This design was run with modified .lib files in place of the original ASAP7 PDK's. Gate delays, capacitances and power were changed (see the excerpt below), so these are not the results of the original ASAP7. The PDK's .lef, .gds and wire RC files are unchanged.

**src/rtl/serial_adder.sv**
```systemverilog
// Bit-serial WIDTH-bit adder: one full-adder cell, LSB first, with a registered
// carry loop and a start/busy/done handshake.

module full_adder_structural (
    input  logic a,
    input  logic b,
    input  logic ci,
    output logic s,
    output logic co
);
    logic axb;
    logic gen;
    logic prop;

    assign axb  = a ^ b;
    assign s    = axb ^ ci;
    assign gen  = a & b;
    assign prop = axb & ci;
    assign co   = gen | prop;
endmodule

module serial_adder #(
    parameter int unsigned WIDTH = 8
) (
    input  logic             clk,
    input  logic             rst,
    input  logic             start,
    input  logic [WIDTH-1:0] a,
    input  logic [WIDTH-1:0] b,
    input  logic             cin,
    output logic             busy,
    output logic             done,
    output logic [WIDTH-1:0] sum,
    output logic             cout
);
    localparam int unsigned CW = $clog2(WIDTH) + 1;
    localparam logic [CW-1:0] LAST = CW'(WIDTH - 1);

    typedef enum logic [1:0] {
        S_IDLE = 2'd0,
        S_RUN  = 2'd1,
        S_DONE = 2'd2
    } state_t;

    state_t           state_q, state_d;
    logic [WIDTH-1:0] a_sr_q, a_sr_d;
    logic [WIDTH-1:0] b_sr_q, b_sr_d;
    logic [WIDTH-1:0] s_sr_q, s_sr_d;
    logic             c_q, c_d;
    logic [CW-1:0]    cnt_q, cnt_d;
    logic [WIDTH-1:0] sum_q, sum_d;
    logic             cout_q, cout_d;
    logic             busy_q, busy_d;
    logic             done_q, done_d;

    logic fa_s;
    logic fa_co;

    full_adder_structural u_fa (
        .a  (a_sr_q[0]),
        .b  (b_sr_q[0]),
        .ci (c_q),
        .s  (fa_s),
        .co (fa_co)
    );

    always_comb begin
        state_d = state_q;
        a_sr_d  = a_sr_q;
        b_sr_d  = b_sr_q;
        s_sr_d  = s_sr_q;
        c_d     = c_q;
        cnt_d   = cnt_q;
        sum_d   = sum_q;
        cout_d  = cout_q;

        case (state_q)
            S_IDLE, S_DONE: begin
                if (start) begin
                    a_sr_d  = a;
                    b_sr_d  = b;
                    c_d     = cin;
                    cnt_d   = '0;
                    s_sr_d  = '0;
                    state_d = S_RUN;
                end else begin
                    state_d = S_IDLE;
                end
            end
            S_RUN: begin
                a_sr_d = {1'b0, a_sr_q[WIDTH-1:1]};
                b_sr_d = {1'b0, b_sr_q[WIDTH-1:1]};
                s_sr_d = {fa_s, s_sr_q[WIDTH-1:1]};
                c_d    = fa_co;
                cnt_d  = cnt_q + CW'(1);
                if (cnt_q == LAST) begin
                    sum_d   = {fa_s, s_sr_q[WIDTH-1:1]};
                    cout_d  = fa_co;
                    state_d = S_DONE;
                end
            end
            default: state_d = S_IDLE;
        endcase

        // Handshake flags follow the next state so they line up with it.
        busy_d = (state_d == S_RUN);
        done_d = (state_d == S_DONE);
    end

    always_ff @(posedge clk) begin
        if (rst) begin
            state_q <= S_IDLE;
            a_sr_q  <= '0;
            b_sr_q  <= '0;
            s_sr_q  <= '0;
            c_q     <= 1'b0;
            cnt_q   <= '0;
            sum_q   <= '0;
            cout_q  <= 1'b0;
            busy_q  <= 1'b0;
            done_q  <= 1'b0;
        end else begin
            state_q <= state_d;
            a_sr_q  <= a_sr_d;
            b_sr_q  <= b_sr_d;
            s_sr_q  <= s_sr_d;
            c_q     <= c_d;
            cnt_q   <= cnt_d;
            sum_q   <= sum_d;
            cout_q  <= cout_d;
            busy_q  <= busy_d;
            done_q  <= done_d;
        end
    end

    assign busy = busy_q;
    assign done = done_q;
    assign sum  = sum_q;
    assign cout = cout_q;
endmodule

```
**config.mk**
```make
export PLATFORM = asap7
export DESIGN_NAME = serial_adder
export DESIGN_NICKNAME = d
export VERILOG_FILES = /design/src/rtl/serial_adder.sv
export SDC_FILE = /design/constraint.sdc
export NUM_CORES = 1
export LEC_CHECK = 0
export ABC_AREA = 1
export CORE_UTILIZATION = 24
export CORNER = TC
export CTS_BUF_LIST = BUFx8_ASAP7_75t_R BUFx16f_ASAP7_75t_R
export DETAILED_ROUTE_END_ITERATION = 10
export DONT_BUFFER_PORTS = 1
export GPL_ROUTABILITY_DRIVEN = 1
export PLACE_DENSITY = 0.4
export SETUP_SLACK_MARGIN = 50.0
export SLEW_MARGIN = 20
export SYNTH_ARGS = -nofsm -noshare
export SYNTH_HDL_FRONTEND = slang
export SYNTH_SLANG_ARGS = --single-unit
export TC_NLDM_LIB_FILES = /design/modified/asap7sc7p5t_AO_RVT_TT_nldm_211120.lib /design/modified/asap7sc7p5t_INVBUF_RVT_TT_nldm_220122.lib /design/modified/asap7sc7p5t_OA_RVT_TT_nldm_211120.lib /design/modified/asap7sc7p5t_SIMPLE_RVT_TT_nldm_211120.lib /design/modified/asap7sc7p5t_SEQ_RVT_TT_nldm_220123.lib
```
**constraint.sdc**
```tcl
# times in ps, capacitances in fF
create_clock -name clk -period 110 [get_ports clk]
set_input_delay 5.5 -clock clk [delete_from_list [all_inputs] [get_ports clk]]
set_output_delay 5.5 -clock clk [all_outputs]
set_load 1 [all_outputs]
```
**asap7_excerpts/config.mk**
```make
# From asap7/config.mk (excerpt)
# The design's config.mk overrides what is set with ?=.
export DONT_USE_CELLS          = *x1p*_ASAP7* *xp*_ASAP7*
export DONT_USE_CELLS          += SDF* ICG*
export IO_PLACER_H             ?= M4
export IO_PLACER_V             ?= M5
export MIN_ROUTING_LAYER       ?= M2
export MIN_CLK_ROUTING_LAYER   ?= M4
export MAX_ROUTING_LAYER       ?= M7
```
**asap7_excerpts/tech.lef**
```lef
# From asap7/lef/asap7_tech_1x_201209.lef (excerpt)
LAYER M1
  TYPE ROUTING ;
  DIRECTION VERTICAL ;
  PITCH 0.036 ;
  WIDTH 0.018 ;
END M1
LAYER M2
  TYPE ROUTING ;
  DIRECTION HORIZONTAL ;
  WIDTH 0.018 ;
  PITCH 0.045 0.036 ;
END M2
LAYER M3
  TYPE ROUTING ;
  DIRECTION VERTICAL ;
  PITCH 0.036 ;
  WIDTH 0.018 ;
END M3
LAYER M4
  TYPE ROUTING ;
  DIRECTION HORIZONTAL ;
  PITCH 0.048 ;
  WIDTH 0.024 ;
END M4
LAYER M5
  TYPE ROUTING ;
  DIRECTION VERTICAL ;
  PITCH 0.048 ;
  WIDTH 0.024 ;
END M5
LAYER M6
  TYPE ROUTING ;
  DIRECTION HORIZONTAL ;
  PITCH 0.064 ;
  WIDTH 0.032 ;
END M6
LAYER M7
  TYPE ROUTING ;
  DIRECTION VERTICAL ;
  PITCH 0.064 ;
  WIDTH 0.032 ;
  TYPE ROUTING ;
  DIRECTION VERTICAL ;
END M7
# From asap7/lef/asap7sc7p5t_28_R_1x_220121a.lef (excerpt)
SITE asap7sc7p5t
  CLASS CORE ;
  SIZE 0.054 BY 0.270 ;
END asap7sc7p5t
```
**asap7_excerpts/setRC.tcl**
```tcl
# From asap7/setRC.tcl (excerpt)
# kohm/um and fF/um, for estimates until the routed wires are extracted.
set_layer_rc -layer M2 -resistance 4.62311E-02 -capacitance 1.84542E-01
set_layer_rc -layer M3 -resistance 3.63251E-02 -capacitance 1.53955E-01
set_layer_rc -layer M4 -resistance 2.03083E-02 -capacitance 1.89434E-01
set_layer_rc -layer M5 -resistance 1.93005E-02 -capacitance 1.71593E-01
set_layer_rc -layer M6 -resistance 1.18619E-02 -capacitance 1.76146E-01
set_layer_rc -layer M7 -resistance 1.25311E-02 -capacitance 1.47030E-01
set_wire_rc -signal -resistance 3.23151E-02 -capacitance 1.73323E-01
set_wire_rc -clock -resistance 5.13971E-02 -capacitance 1.44549E-01
```
**asap7_excerpts/modified/cells.lib**
```liberty
/* Modified .lib (not the original ASAP7 values) */
/* Excerpt of the modified library that the flow read. It holds, for a selection of cell families,
   the type with the most instances after synthesis of run 1. Some cells of the worst setup path
   after layout of run 1 are included. Delay tables are given for some arcs of that path, cut to the
   rows and columns near its slews and loads. Where several tables fit an arc's edges, the slowest
   sets its delay; tables that set no delay on this path are left out. Further tables are examples,
   with their first few index points only. Units and nominal conditions, the same in each file, are
   given once. Other cells, attributes and tables are omitted. */
/* /design/modified/asap7sc7p5t_AO_RVT_TT_nldm_211120.lib (modified) */
library (asap7sc7p5t_AO_RVT_TT_nldm_211120) {
  delay_model : table_lookup;
  capacitive_load_unit (1,ff);
  leakage_power_unit : "1pW";
  time_unit : "1ps";
  voltage_unit : "1V";
  nom_voltage : 0.7;
  lu_table_template (delay_template_7x7_x1) {
    variable_1 : input_net_transition;
    variable_2 : total_output_net_capacitance;
  }
  power_lut_template (power_template_7x7_x1) {
    variable_1 : input_transition_time;
    variable_2 : total_output_net_capacitance;
  }
  cell (AO21x1_ASAP7_75t_R) {
    area : 0.08748;
    pin (Y) {
      direction : output;
      function : "(A1 * A2) + (B)";
      timing () {
        related_pin : "B";
        timing_sense : positive_unate;
        timing_type : combinational;
        when : "(!A1 * A2)";
        cell_rise (delay_template_7x7_x1) {
          index_1 ("10, 20");
          index_2 ("0.72, 1.44, 2.88");
          values ( \
            "9.61905, 11.5353, 15.1637", \
            "11.4595, 13.3815, 17.0173" \
          );
        }
      }
    }
    pin (A1) {
      direction : input;
      capacitance : 0.711712;
      rise_capacitance : 0.711712;
      fall_capacitance : 0.700773;
    }
    pin (A2) {
      direction : input;
      capacitance : 0.729626;
      rise_capacitance : 0.729626;
      fall_capacitance : 0.729101;
    }
    pin (B) {
      direction : input;
      capacitance : 0.730543;
      rise_capacitance : 0.722573;
      fall_capacitance : 0.730543;
    }
  }
  cell (AOI21x1_ASAP7_75t_R) {
    area : 0.11664;
    leakage_power () {
      value : 114.263;
    }
    pin (Y) {
      direction : output;
      function : "(!A1 * !B) + (!A2 * !B)";
      internal_power () {
        related_pin : "B";
        when : "(!A1 * !A2)";
        rise_power (power_template_7x7_x1) {
          index_1 ("5, 10, 20");
          index_2 ("0.36, 0.72, 1.44");
          values ( \
            "0.172487, 0.175171, 0.178446", \
            "0.16858, 0.171918, 0.174938", \
            "0.168402, 0.168361, 0.169408" \
          );
        }
      }
    }
    pin (A1) {
      direction : input;
      capacitance : 1.42403;
      rise_capacitance : 1.4065;
      fall_capacitance : 1.42403;
    }
    pin (A2) {
      direction : input;
      capacitance : 1.23301;
      rise_capacitance : 1.23301;
      fall_capacitance : 1.23196;
    }
    pin (B) {
      direction : input;
      capacitance : 1.45199;
      rise_capacitance : 1.45199;
      fall_capacitance : 1.44947;
    }
  }
}
/* /design/modified/asap7sc7p5t_INVBUF_RVT_TT_nldm_220122.lib (modified) */
library (asap7sc7p5t_INVBUF_RVT_TT_nldm_211120) {
  lu_table_template (delay_template_7x7_x1) {
    variable_1 : input_net_transition;
    variable_2 : total_output_net_capacitance;
  }
  cell (BUFx2_ASAP7_75t_R) {
    area : 0.0729;
    leakage_power () {
      value : 190.996;
    }
    pin (Y) {
      direction : output;
      function : "A";
      timing () {
        related_pin : "A";
        timing_sense : positive_unate;
        timing_type : combinational;
        cell_rise (delay_template_7x7_x1) {
          index_1 ("5, 10, 20");
          index_2 ("1.44, 2.88");
          values ( \
            "10.2835, 12.2968", \
            "11.3629, 13.334", \
            "13.3246, 15.309" \
          );
        }
      }
    }
    pin (A) {
      direction : input;
      capacitance : 0.55565;
      rise_capacitance : 0.55565;
      fall_capacitance : 0.555599;
    }
  }
  cell (INVx1_ASAP7_75t_R) {
    area : 0.04374;
    leakage_power () {
      value : 68.5528;
    }
    pin (Y) {
      direction : output;
      function : "!A";
    }
    pin (A) {
      direction : input;
      capacitance : 0.595131;
      rise_capacitance : 0.595131;
      fall_capacitance : 0.594861;
    }
  }
  cell (INVx2_ASAP7_75t_R) {
    area : 0.05832;
    pin (Y) {
      direction : output;
      function : "!A";
      timing () {
        related_pin : "A";
        timing_sense : negative_unate;
        timing_type : combinational;
        cell_rise (delay_template_7x7_x1) {
          index_1 ("10, 20");
          index_2 ("1.44, 2.88");
          values ( \
            "5.0504, 6.82431", \
            "6.75313, 9.03971" \
          );
        }
      }
    }
    pin (A) {
      direction : input;
      capacitance : 1.1451;
      rise_capacitance : 1.1451;
      fall_capacitance : 1.14395;
    }
  }
}
/* /design/modified/asap7sc7p5t_OA_RVT_TT_nldm_211120.lib (modified) */
library (asap7sc7p5t_OA_RVT_TT_nldm_211120) {
  lu_table_template (delay_template_7x7_x1) {
    variable_1 : input_net_transition;
    variable_2 : total_output_net_capacitance;
  }
  cell (OA22x2_ASAP7_75t_R) {
    area : 0.1458;
    leakage_power () {
      value : 230.908;
    }
    pin (Y) {
      direction : output;
      function : "(A1 * B1) + (A1 * B2) + (A2 * B1) + (A2 * B2)";
      timing () {
        related_pin : "A1";
        timing_sense : positive_unate;
        timing_type : combinational;
        cell_rise (delay_template_7x7_x1) {
          index_1 ("5, 10");
          index_2 ("1.44, 2.88, 5.76");
          values ( \
            "12.3622, 14.4386, 18.0131", \
            "13.2017, 15.2714, 18.8483" \
          );
        }
      }
    }
    pin (A1) {
      direction : input;
      capacitance : 0.678571;
      rise_capacitance : 0.670315;
      fall_capacitance : 0.678571;
    }
    pin (A2) {
      direction : input;
      capacitance : 0.72647;
      rise_capacitance : 0.72647;
      fall_capacitance : 0.725743;
    }
    pin (B1) {
      direction : input;
      capacitance : 0.620188;
      rise_capacitance : 0.620089;
      fall_capacitance : 0.620188;
    }
    pin (B2) {
      direction : input;
      capacitance : 0.687777;
      rise_capacitance : 0.687777;
      fall_capacitance : 0.679348;
    }
  }
}
/* /design/modified/asap7sc7p5t_SIMPLE_RVT_TT_nldm_211120.lib (modified) */
library (asap7sc7p5t_SIMPLE_RVT_TT_nldm_211120) {
  lu_table_template (delay_template_7x7_x1) {
    variable_1 : input_net_transition;
    variable_2 : total_output_net_capacitance;
  }
  power_lut_template (power_template_7x7_x1) {
    variable_1 : input_transition_time;
    variable_2 : total_output_net_capacitance;
  }
  cell (AND2x2_ASAP7_75t_R) {
    area : 0.08748;
    leakage_power () {
      value : 146.79;
    }
    pin (Y) {
      direction : output;
      function : "(A * B)";
      timing () {
        related_pin : "B";
        timing_sense : positive_unate;
        timing_type : combinational;
        cell_rise (delay_template_7x7_x1) {
          index_1 ("5, 10");
          index_2 ("1.44, 2.88");
          values ( \
            "10.0814, 11.9598", \
            "10.9418, 12.8166" \
          );
        }
      }
    }
    pin (A) {
      direction : input;
      capacitance : 0.560658;
      rise_capacitance : 0.560658;
      fall_capacitance : 0.545319;
    }
    pin (B) {
      direction : input;
      capacitance : 0.610534;
      rise_capacitance : 0.610189;
      fall_capacitance : 0.610534;
    }
  }
  cell (FAx1_ASAP7_75t_R) {
    area : 0.20412;
    leakage_power () {
      value : 167.629;
    }
    pin (CON) {
      direction : output;
      function : "(!A * !B) + (!A * !CI) + (!B * !CI)";
    }
    pin (SN) {
      direction : output;
      function : "(A * B * !CI) + (A * !B * CI) + (!A * B * CI) + (!A * !B * !CI)";
      timing () {
        related_pin : "A";
        timing_sense : non_unate;
        timing_type : combinational;
        cell_fall (delay_template_7x7_x1) {
          index_1 ("5, 10");
          index_2 ("0.72, 1.44");
          values ( \
            "27.1413, 36.9427", \
            "28.3355, 38.1408" \
          );
        }
      }
    }
    pin (A) {
      direction : input;
      capacitance : 1.73561;
      rise_capacitance : 1.73213;
      fall_capacitance : 1.73561;
    }
    pin (B) {
      direction : input;
      capacitance : 1.89687;
      rise_capacitance : 1.89607;
      fall_capacitance : 1.89687;
    }
    pin (CI) {
      direction : input;
      capacitance : 1.41974;
      rise_capacitance : 1.41768;
      fall_capacitance : 1.41974;
    }
  }
  cell (NAND2x1_ASAP7_75t_R) {
    area : 0.08748;
    leakage_power () {
      value : 65.6896;
    }
    pin (Y) {
      direction : output;
      function : "(!A) + (!B)";
      timing () {
        related_pin : "A";
        timing_sense : negative_unate;
        timing_type : combinational;
        cell_rise (delay_template_7x7_x1) {
          index_1 ("5, 10");
          index_2 ("0.72, 1.44");
          values ( \
            "6.12249, 7.87137", \
            "7.13457, 8.94086" \
          );
        }
      }
      internal_power () {
        related_pin : "B";
        rise_power (power_template_7x7_x1) {
          index_1 ("5, 10");
          index_2 ("0.72, 1.44, 2.88");
          values ( \
            "0.127971, 0.133061, 0.137184", \
            "0.122936, 0.126925, 0.131538" \
          );
        }
      }
    }
    pin (A) {
      direction : input;
      capacitance : 1.25753;
      rise_capacitance : 1.25753;
      fall_capacitance : 1.21154;
    }
    pin (B) {
      direction : input;
      capacitance : 1.25772;
      rise_capacitance : 1.25583;
      fall_capacitance : 1.25772;
    }
  }
  cell (NOR2x1_ASAP7_75t_R) {
    area : 0.08748;
    leakage_power () {
      value : 114.888;
    }
    pin (Y) {
      direction : output;
      function : "(!A * !B)";
      timing () {
        related_pin : "A";
        timing_sense : negative_unate;
        timing_type : combinational;
        cell_rise (delay_template_7x7_x1) {
          index_1 ("20, 40");
          index_2 ("1.44, 2.88, 5.76");
          values ( \
            "10.3519, 13.8953, 20.8866", \
            "12.7797, 16.9576, 24.2449" \
          );
        }
      }
    }
    pin (A) {
      direction : input;
      capacitance : 1.31178;
      rise_capacitance : 1.2625;
      fall_capacitance : 1.31178;
    }
    pin (B) {
      direction : input;
      capacitance : 1.33251;
      rise_capacitance : 1.33251;
      fall_capacitance : 1.32927;
    }
  }
}
/* /design/modified/asap7sc7p5t_SEQ_RVT_TT_nldm_220123.lib (modified) */
library (asap7sc7p5t_SEQ_RVT_TT_nldm_220123) {
  lu_table_template (delay_template_7x7) {
    variable_1 : input_net_transition;
    variable_2 : total_output_net_capacitance;
  }
  power_lut_template (passive_power_template_7x1) {
    variable_1 : input_transition_time;
  }
  cell (DFFHQNx1_ASAP7_75t_R) {
    area : 0.2916;
    leakage_power () {
      value : 250.413;
    }
    pin (QN) {
      direction : output;
      function : "IQN";
      timing () {
        related_pin : "CLK";
        timing_sense : non_unate;
        timing_type : rising_edge;
        cell_fall (delay_template_7x7) {
          index_1 ("5, 10, 20, 40");
          index_2 ("0.72, 1.44");
          values ( \
            "23.6062, 26.3271", \
            "24.5104, 27.2306", \
            "26.2115, 28.9325", \
            "29.143, 31.8598" \
          );
        }
      }
    }
    pin (CLK) {
      direction : input;
      capacitance : 0.607662;
      rise_capacitance : 0.607318;
      fall_capacitance : 0.607662;
      internal_power () {
        when : "(!D * !QN)";
        fall_power (passive_power_template_7x1) {
          index_1 ("5, 10");
          values ( \
            "0.608267, 0.604629" \
          );
        }
      }
    }
    pin (D) {
      direction : input;
      capacitance : 0.715292;
      rise_capacitance : 0.715292;
      fall_capacitance : 0.711304;
    }
    ff (IQN,IQNN) {
      clocked_on : "CLK";
      next_state : "!D";
    }
  }
}
```
(results with the modified .lib)
# The excerpt's cells in the synthesized netlist of run 1
[synth_cells_by_type]
columns = ["cell", "count", "total_area_um2"]
rows = [
  ["INVx1", 53, 2.318],
  ["DFFHQNx1", 39, 11.372],
  ["NAND2x1", 27, 2.362],
  ["AOI21x1", 24, 2.799],
  ["OA22x2", 14, 2.041],
  ["AND2x2", 13, 1.137],
  ["AO21x1", 10, 0.875],
  ["BUFx2", 6, 0.437],
  ["NOR2x1", 5, 0.437],
  ["FAx1", 1, 0.204],
  ["other types (10)", 35, 3.864],
  ["all cells", 227, 27.848],
]

# Cell delays on the worst setup path of the routed design of run 1
# With extracted wires. A load is pins plus wire; the timer also models wire resistance, so a delay can differ from the table's value at that load.
[layout_path_start]
path_type = "reg2reg"
launch_clock_arrival_ps = 29.1
[layout_arcs]
columns = ["cell", "arc", "edges", "wire_delay_in_ps", "in_slew_ps", "output_load_fF", "arc_delay_ps"]
rows = [
  ["DFFHQNx1", "CLK to QN", "rise to fall", 0.0, 11.5, 1.16, 26.4],
  ["INVx2", "A to Y", "fall to rise", 0.0, 11.6, 2.64, 6.7],
  ["FAx1", "A to SN", "rise to fall", 0.3, 9.0, 1.40, 37.2],
  ["NOR2x1", "A to Y", "fall to rise", 0.1, 33.0, 2.09, 13.7],
  ["AO21x1", "B to Y", "rise to rise", 0.1, 16.0, 0.63, 10.5],
  ["AND2x2", "B to Y", "rise to rise", 0.0, 6.2, 0.75, 9.4],
]
[layout_capture]
t_arrival_ps = 133.6
required_time_ps = 132.8
setup_slack_ps = -0.8

(results with the modified .lib)
==> out/metrics.cfg, run 1 <==
[status]
status=finished, violations left
violations=setup timing

[synth]
yosysSeqAreaShare_pct=40.8
avgSynthCellArea_um2=0.123
synth-async-reset-ratio_pct=0
dominantRegCellSynth=DFFHQNx1
yosys.cell_types.count=20
syn_inst=227
synth_area_leaders=DFFHQNx1, AOI21x1, NAND2x1
synth_area_leader_cell=DFFHQNx1
netlist.area_leader.share_pct=40.8
yosysWarnings=1
synth_fp_nets=248
ys_ff_latch=39
synth.cell_area_um2=27.8

[sta]
setup_slack_ps=-0.849
max_clock_freq_mhz=9020
worstMarginPinSlew_ps=144
slew_headroom_pct=55.1
rsz0062_at_grt=yes
post-route-period-util_pct=101
whs_ps=0.281
hold_viol=0
setup_violations=3
finalMaxSlewViolations=0
finalCriticalPeriod_ps=111
finalSetupTns_ps=-1.08
timing.clock.skew_ps=1.91

[layout]
fin_util_pct=34.5
nNetsFinal=309
n_fill_cell=546
final_area_um2=38.9
synthToLayoutAreaGrowth_pct=39.6
multiInputGateArea_um2=14.6
ff_latch_area_um2=11.4
n_antenna_cell=0
drive_gt1_share_pct=49.1
layout.cells.non_filler=367

[worst_setup_path]
cp_max_fo=2
path_cells=INVx2 > FAx1 > NOR2x1 > AO21x1 > AND2x2
cp_num_cells=5
required_ps=133
arrival_ps=134
rr_worst_depth=5
rrSetupSlack_ps=-0.8
endpoint_kind=register
cp-endpoint=s_sr_q[7]
crit_type=register to register
reg2reg_from=c_q
crit_path_start=c_q
max_stage_delay_ps=37
cp-start-kind=register
cp_slowest_cell=FAx1
path_buf_inv=1
cp_top_family=adder cells
r2r-end=s_sr_q[7]

[detailed_routing]
via_per_inst=5.07
wl_per_cell_um=1.46
drc_errors=0
detail-route-antenna-nets=0
dr_wl_m4_um=37
wl_m3_um=257
drtPass1Iterations=2
wl_um=535
drt_iter0_drc=22
vias=1861
wl_m2_um=227

[global_routing]
grt_pass1_vias=1944
grt_max_degree=25
grt_util_m4_pct=2.11
grt_util_m2_pct=9.78
grt_use_m3_pct=8.60
grt.overflow.total=0
grt.total_usage_pct=4.43
grt_most_used_layer=M2
grt_pass1_wl_um=916

[clock_network]
cts_tree=done
htree_levels=2
insertion_delay_ps=30
cts_num_sinks=39
cts.clk_slew.worst_paths_ps=12
numCtsBuffers=5
cts_root_buf=BUFx8
clockBufferDepth=2

[worst_hold_path]
hp-start=cin
hold_class=input port to register

[power]
ir_worst_vdd_v=0.00916
finalPower_mw=1.02
p_leak_nw=42.7
power.density_nw_per_um2=26300

[floorplan]
placementRows=39
die_w_um=12.8
initial_core_util_pct=24.7
io_pins=31
die_area_um2=163
dieHeight_um=12.8
core_area_um2=113

[placed_design]
dp.final_hpwl_um=379
gp_congestion=0.510
post_dp_cell_area_um2=31.2
port_buffers=0
pre_cts_ws_ps=-0.104
placed_cells=311

[flow_run]
maxCapViolCount=0

## kinds of logic after synthesis
kind of cell,synth area share [%]
adder cells (fa/ha/maj),0.733
AO/OA/AOI/OAI,26.9
AND/OR/NAND/NOR,19.0
flip-flops,40.8
buffers and inverters,12.6
## flip-flops by register name, indices dropped and copies added, names as in the netlist
signal / cells
a_sr_q: 8
sum: 8
s_sr_q: 7
b_sr_q: 8
state_q: 1
c_q: 1
done: 1
cnt_q: 4
cout: 1
## cell usage after synthesis (3+ instances only)
cell      instances
AND2x2           13
OA21x2            3
INVx1            53
OAI21x1          11
BUFx2             6
NAND2x1          27
BUFx3             3
OA22x2           14
DFFHQNx1         39
NOR2x1            5
AND3x1           12
AOI21x1          24
AO21x1           10
## cell usage in the layout (no fill, tap or decap), types with 5 or more instances in the layout
| cell type | n |
|---|---|
| INVx1 | 40 |
| BUFx8 | 5 |
| AO21x1 | 10 |
| NAND2x1 | 14 |
| AND3x4 | 6 |
| AND3x1 | 5 |
| OA22x2 | 14 |
| BUFx3 | 14 |
| AND2x2 | 11 |
| BUFx2 | 34 |
| DFFHQNx1 | 37 |
| INVx2 | 13 |
| BUFx6f | 13 |
| NAND2x2 | 14 |
| OAI21x1 | 11 |
| AOI21x1 | 24 |
## power by group
group / switching (mW) / internal, mW / total [mW] / leakage, nW
Combinational: 0.110 / 0.0845 / 0.195 / 30.6
Clock: 0.182 / 0.164 / 0.346 / 2.56
Sequential: 0.0106 / 0.473 / 0.483 / 9.53
Total: 0.303 / 0.721 / 1.02 / 42.7
## final cells by class
cell class,instances,area share [%]
sequential,39,29.3
tap,78,5.85
multi-input combinational,123,37.6
clock buffer,6,3.08
inverter,54,6.71
clock inverter,2,0.338
timing repair buffer,65,17.1
## worst min path at each step
stage                 to  cells past startpoint
2_1_floorplan  a_sr_q[5]                      3
3_3_place_gp      sum[2]                      1
3_5_place_dp      sum[1]                      1
4_1_cts              c_q                      4
5_1_grt              c_q                      4
6_report             c_q                      4
## what timing repair did
item	in CTS	in global routing
pin swaps	15	11
hold endpoints to repair	26	0
setup endpoints to repair	50	50
setup buffers	9	4
gates cloned	1	0
resized for setup	47	3
hold buffers	34	0
## worst reg2reg max path: cells and delay by family (launching register included)
kind                     cells  stage delay [ps]
flip-flops                   1               26
AND/OR/NAND/NOR              2               23
AO/OA/AOI/OAI                1               11
buffers and inverters        1                7
adder cells (fa/ha/maj)      1               37
## metal layers
metal,vias up,part of all wire (%)
M4,14,6.9
M3,58,48
M5,0,2.4
M1,825,-
M6,0,0
M2,964,42
M7,-,0
Power figures use the tool's default switching activity.
==> inputs of run 2 (changes only) <==
--- a/config.mk
+++ b/config.mk
@@ -14,6 +14,7 @@
 export GPL_ROUTABILITY_DRIVEN = 1
 export PLACE_DENSITY = 0.4
 export SETUP_SLACK_MARGIN = 50.0
+export SKIP_CTS_REPAIR_TIMING = 1
 export SLEW_MARGIN = 20
 export SYNTH_ARGS = -nofsm -noshare
 export SYNTH_HDL_FRONTEND = slang
(results with the modified .lib)
==> out/metrics.cfg, run 2 (synthesized netlist as in run 1, its figures left out) <==
[detailed_routing]
drt_iter0_drc=39  ; +77%
drtPass1Iterations=2  ; unchanged
dr_wl_m4_um=37  ; unchanged
top_layer_used=M5
drc_errors=0  ; unchanged
wl_m2_um=227  ; unchanged
wl_per_cell_um=1.48  ; +1.6%
detail-route-antenna-nets=0  ; unchanged
wl_m3_um=263  ; +2.3%
via_per_inst=5.10  ; +0.54%
wl_um=542  ; +1.3%
vias=1866  ; +0.27%

[layout]
final_common_cell=INVx1
final_area_um2=38.0  ; -2.3%
fin_util_pct=33.7  ; -0.79 points
n_antenna_cell=0  ; unchanged
final_cell_mix=INVx1, DFFHQNx1, BUFx2, AOI21x1, NAND2x1
ff_latch_area_um2=11.4  ; unchanged
n_fill_cell=554  ; +1.5%
drive_gt1_share_pct=45.8  ; -3.3 points
multiInputGateArea_um2=13.8  ; -5.4%
nNetsFinal=308  ; -0.32%
synthToLayoutAreaGrowth_pct=36.4

[floorplan]
dieHeight_um=12.8  ; unchanged
die_w_um=12.8  ; unchanged
placementRows=39  ; unchanged
initial_core_util_pct=24.7  ; unchanged
io_pins=31  ; unchanged
die_area_um2=163  ; unchanged
core_area_um2=113  ; unchanged

[clock_network]
cts_root_buf=BUFx8
clockBufferDepth=2  ; unchanged
cts.clk_slew.worst_paths_ps=12  ; about the same
cts_num_sinks=39  ; unchanged
numCtsBuffers=5  ; unchanged
insertion_delay_ps=30  ; about the same
htree_levels=2  ; unchanged
cts_tree=done

[global_routing]
grt_pass1_wl_um=821  ; -10%
grt_max_degree=26  ; +4.0%
grt.total_usage_pct=4.01  ; -0.41 points
grt_pass1_vias=1706  ; -12%
grt.overflow.total=0  ; unchanged

[sta]
finalMaxSlewViolations=0  ; unchanged
finalCriticalPeriod_ps=112  ; +1.19 ps
rsz0062_at_grt=yes
worstMarginPinSlew_ps=130  ; -13.3 ps
slew_headroom_pct=59.3  ; +4.1 points
hold_viol=0  ; unchanged
post-route-period-util_pct=102  ; +1.1 points
max_clock_freq_mhz=8930  ; -1.1%
setup_slack_ps=-2.04  ; -1.19 ps
setup_violations=8  ; +5
timing.clock.skew_ps=1.72  ; -0.188 ps

[worst_setup_path]
crit_type=register to register
arrival_ps=135  ; about the same
endpoint_kind=register
cp-start-kind=register
cp_max_fo=7  ; +5
r2r-end=a_sr_q[7]
rr_worst_depth=6  ; +1
rrSetupSlack_ps=-2  ; about the same
reg2reg_from=state_q[0]
required_ps=133  ; about the same

[power]
p_leak_nw=41.2  ; -3.4%
finalPower_mw=1.03  ; +0.18%
ir_worst_vdd_v=0.00960  ; +4.8%
power.density_nw_per_um2=27000  ; +2.5%

[status]
status=finished, violations left
violations=setup timing

[placed_design]
post_dp_cell_area_um2=31.2  ; unchanged
gp_congestion=0.510  ; unchanged
dp.final_hpwl_um=379  ; unchanged
port_buffers=0  ; unchanged

[worst_hold_path]
holdPathEnd=c_q
hp-start=cin
hold_depth=4  ; unchanged
hold_class=input port to register

[flow_run]
maxCapViolCount=0  ; unchanged

==> run 2: cell types whose count changed in the layout (fill, tap and decap cells not counted), sizes merged <==
cell	change
BUF	-1
==> run 2: worst max-delay path, stage by stage (launching register included) <==
cell and delay (ps):
DFFHQNx2 37, INVx4 8, NAND2x2 9, AND2x6 17, BUFx6f 12, AO21x1 11
AND2x2 10
==> run 2: report_power, final <==
group | switching [mW] | internal, mW | total (mW)
Combinational | 0.110 | 0.0855 | 0.195
Sequential | 0.0111 | 0.473 | 0.484
Clock | 0.183 | 0.164 | 0.347
==> run 2: worst max path at each step <==
stage | startpoint | to | slack (ps)
after floorplan | state_q[0] | a_sr_q[0] | -2
after global placement | b_sr_q[0] | s_sr_q[7] | 0.5
after detailed placement | b_sr_q[0] | s_sr_q[7] | -0.1
after CTS | b_sr_q[0] | s_sr_q[7] | -3
after global routing | b_sr_q[0] | s_sr_q[7] | -4
final | state_q[0] | a_sr_q[7] | -2
==> run 2: through the flow <==
| step | setup TNS (ps) | cells | hold slack [ps] | worst slack [ps] |
|---|---|---|---|---|
| after floorplan | -21.8 | 227 | 17.0 | -1.86 |
| after global routing | -48.3 | 366 | 1.66 | -4.36 |
| after global placement | 0 | 311 | 6.17 | 0.450 |
| after CTS | -2.88 | 319 | -24.9 | -2.88 |
| after detailed placement | -0.104 | 311 | 6.27 | -0.104 |
| final | -8.40 | 366 | 0.251 | -2.04 |
==> run 2: per-layer routing <==
layer  track usage (%)  vias to the layer above
M1                   -                      823
M2                8.58                      967
M3                7.48                       62
M4                2.43                       14
M5                1.28                        0
M6                   0                        0
M7                   0                        -
==> run 2: area by class of cell <==
type	instances	area share [%]
sequential	39	30.0
multi-input combinational	123	36.4
inverter	54	6.83
timing repair buffer	64	17.3
tap	78	5.99
clock buffer	6	3.15
clock inverter	2	0.345
==> inputs of run 3 (changes only) <==
==> constraint.sdc (replaced) <==
# times in ps, capacitances in fF
create_clock -name clk -period 110 [get_ports clk]
set_input_delay 11 -clock clk [delete_from_list [all_inputs] [get_ports clk]]
set_output_delay 11 -clock clk [all_outputs]
set_load 1 [all_outputs]
(results with the modified .lib)
==> out/metrics.cfg, run 3 (synthesized netlist as in run 1, its figures left out) <==
[status]
status=finished, violations left
violations=setup timing

[layout]
drive_gt1_share_pct=42.6  ; -3.2 points
multiInputGateArea_um2=13.8  ; unchanged
synthToLayoutAreaGrowth_pct=32.2
nNetsFinal=292  ; -5.2%
n_fill_cell=549  ; -0.90%
layout.cells.non_filler=350  ; -4.4%
ff_latch_area_um2=11.4  ; unchanged
final_common_cell=INVx1
final_cell_mix=INVx1, DFFHQNx1, AOI21x1, NAND2x1, BUFx2
final_area_um2=36.8  ; -3.1%
n_antenna_cell=0  ; unchanged

[detailed_routing]
drtPass1Iterations=2  ; unchanged
drt_iter0_drc=34  ; -13%
drc_errors=0  ; unchanged
detail-route-antenna-nets=0  ; unchanged
dr_wl_m4_um=38  ; +2.7%
wl_per_cell_um=1.52  ; +2.6%
wl_um=532  ; -1.8%
via_per_inst=5.10  ; about the same
top_layer_used=M5
wl_m3_um=251  ; -4.6%
wl_m2_um=227  ; unchanged
vias=1785  ; -4.3%

[power]
p_leak_nw=39.7  ; -3.7%
power.density_nw_per_um2=27600  ; +2.3%
ir_worst_vdd_v=0.00958  ; -0.25%

[sta]
timing.clock.skew_ps=1.74  ; +0.0133 ps
setup_slack_ps=-2.14  ; -0.0949 ps
finalCriticalPeriod_ps=112  ; +0.0949 ps
finalMaxSlewViolations=0  ; unchanged
rsz0062_at_grt=yes
setup_violations=8  ; unchanged
hold_viol=0  ; unchanged
worstMarginPinSlew_ps=130  ; -0.453 ps
whs_ps=1.39  ; +1.14 ps
max_clock_freq_mhz=8920  ; about the same
post-route-period-util_pct=102  ; about the same
slew_headroom_pct=59.4  ; +0.14 points

[floorplan]
dieHeight_um=12.8  ; unchanged
placementRows=39  ; unchanged
core_area_um2=113  ; unchanged
die_area_um2=163  ; unchanged
initial_core_util_pct=24.7  ; unchanged
io_pins=31  ; unchanged
die_w_um=12.8  ; unchanged

[worst_hold_path]
hold_class=input port to register

[global_routing]
grt_max_degree=26  ; unchanged
grt_pass1_vias=1706  ; unchanged
grt.total_usage_pct=4.01  ; unchanged
grt.overflow.total=0  ; unchanged
grt_pass1_wl_um=821  ; unchanged

[clock_network]
cts_root_buf=BUFx8
insertion_delay_ps=30  ; about the same
htree_levels=2  ; unchanged
cts_num_sinks=39  ; unchanged
cts_tree=done
numCtsBuffers=5  ; unchanged
clockBufferDepth=2  ; unchanged
cts.clk_slew.worst_paths_ps=11  ; about the same

[worst_setup_path]
crit_type=register to register
max_stage_delay_ps=37  ; about the same
path_buf_inv=2  ; unchanged
required_ps=133  ; about the same
path_cells=INVx4 > NAND2x2 > AND2x6 > BUFx6f > AO21x1 > AND2x2
cp_top_family=flip-flops
cp_slowest_cell=DFFHQNx2
endpoint_kind=register
cp_max_fo=7  ; unchanged
arrival_ps=135  ; about the same
cp-start-kind=register

[placed_design]
dp.final_hpwl_um=379  ; unchanged
post_dp_cell_area_um2=31.2  ; unchanged
port_buffers=0  ; unchanged
placed_cells=311  ; unchanged
gp_congestion=0.510  ; unchanged

[flow_run]
maxCapViolCount=0  ; unchanged

run 3: cell count changes in the layout (fill, tap and decap cells not counted), sizes merged:
cell	before	now
BUF	70	54
run 3: final timing paths:
check              from        end  slack [ps]  cells after the start
max          state_q[0]  a_sr_q[7]          -2                      6
min                b[7]  b_sr_q[7]           1                      3
max reg2reg  state_q[0]  a_sr_q[7]          -2                      6
min reg2reg    cnt_q[3]   cnt_q[3]          27                      1
run 3: per-stage QoR:
stage	TNS [ps]	utilization [%]	worst slack (ps)	total power [mW]
after floorplan	-21.8	-	-1.86	0.611
after global placement	0	27.7	0.450	0.627
after CTS	-2.88	28.9	-2.88	0.969
after detailed placement	-0.104	27.7	-0.104	0.626
after global routing	-47.6	32.7	-4.36	1.05
final	-8.90	32.7	-2.14	1.02
run 3: worst min-delay path: cells and delay by family:
| family | cells | cell delay [ps] |
|---|---|---|
| simple gates | 2 | 16 |
| compound gates | 1 | 10 |
run 3: power by group:
| part | leakage, nW | internal [mW] | switching, mW |
|---|---|---|---|
| logic | 27.6 | 0.0802 | 0.107 |
| registers | 9.53 | 0.473 | 0.0110 |
| clock network | 2.56 | 0.164 | 0.183 |
| total | 39.7 | 0.717 | 0.301 |
run 3: routing by layer:
metal	track usage [%]	vias to the layer above
M4	2.43	14
M6	0	0
M5	1.28	0
M1	-	791
M7	0	-
M2	8.58	922
M3	7.48	58
run 3: layout make-up:
cell class	instances	area share [%]
clock buffer	6	3.25
clock inverter	2	0.356
sequential	39	31.0
tap	78	6.18
inverter	54	7.05
multi-input combinational	123	37.5
timing repair buffer	48	14.7
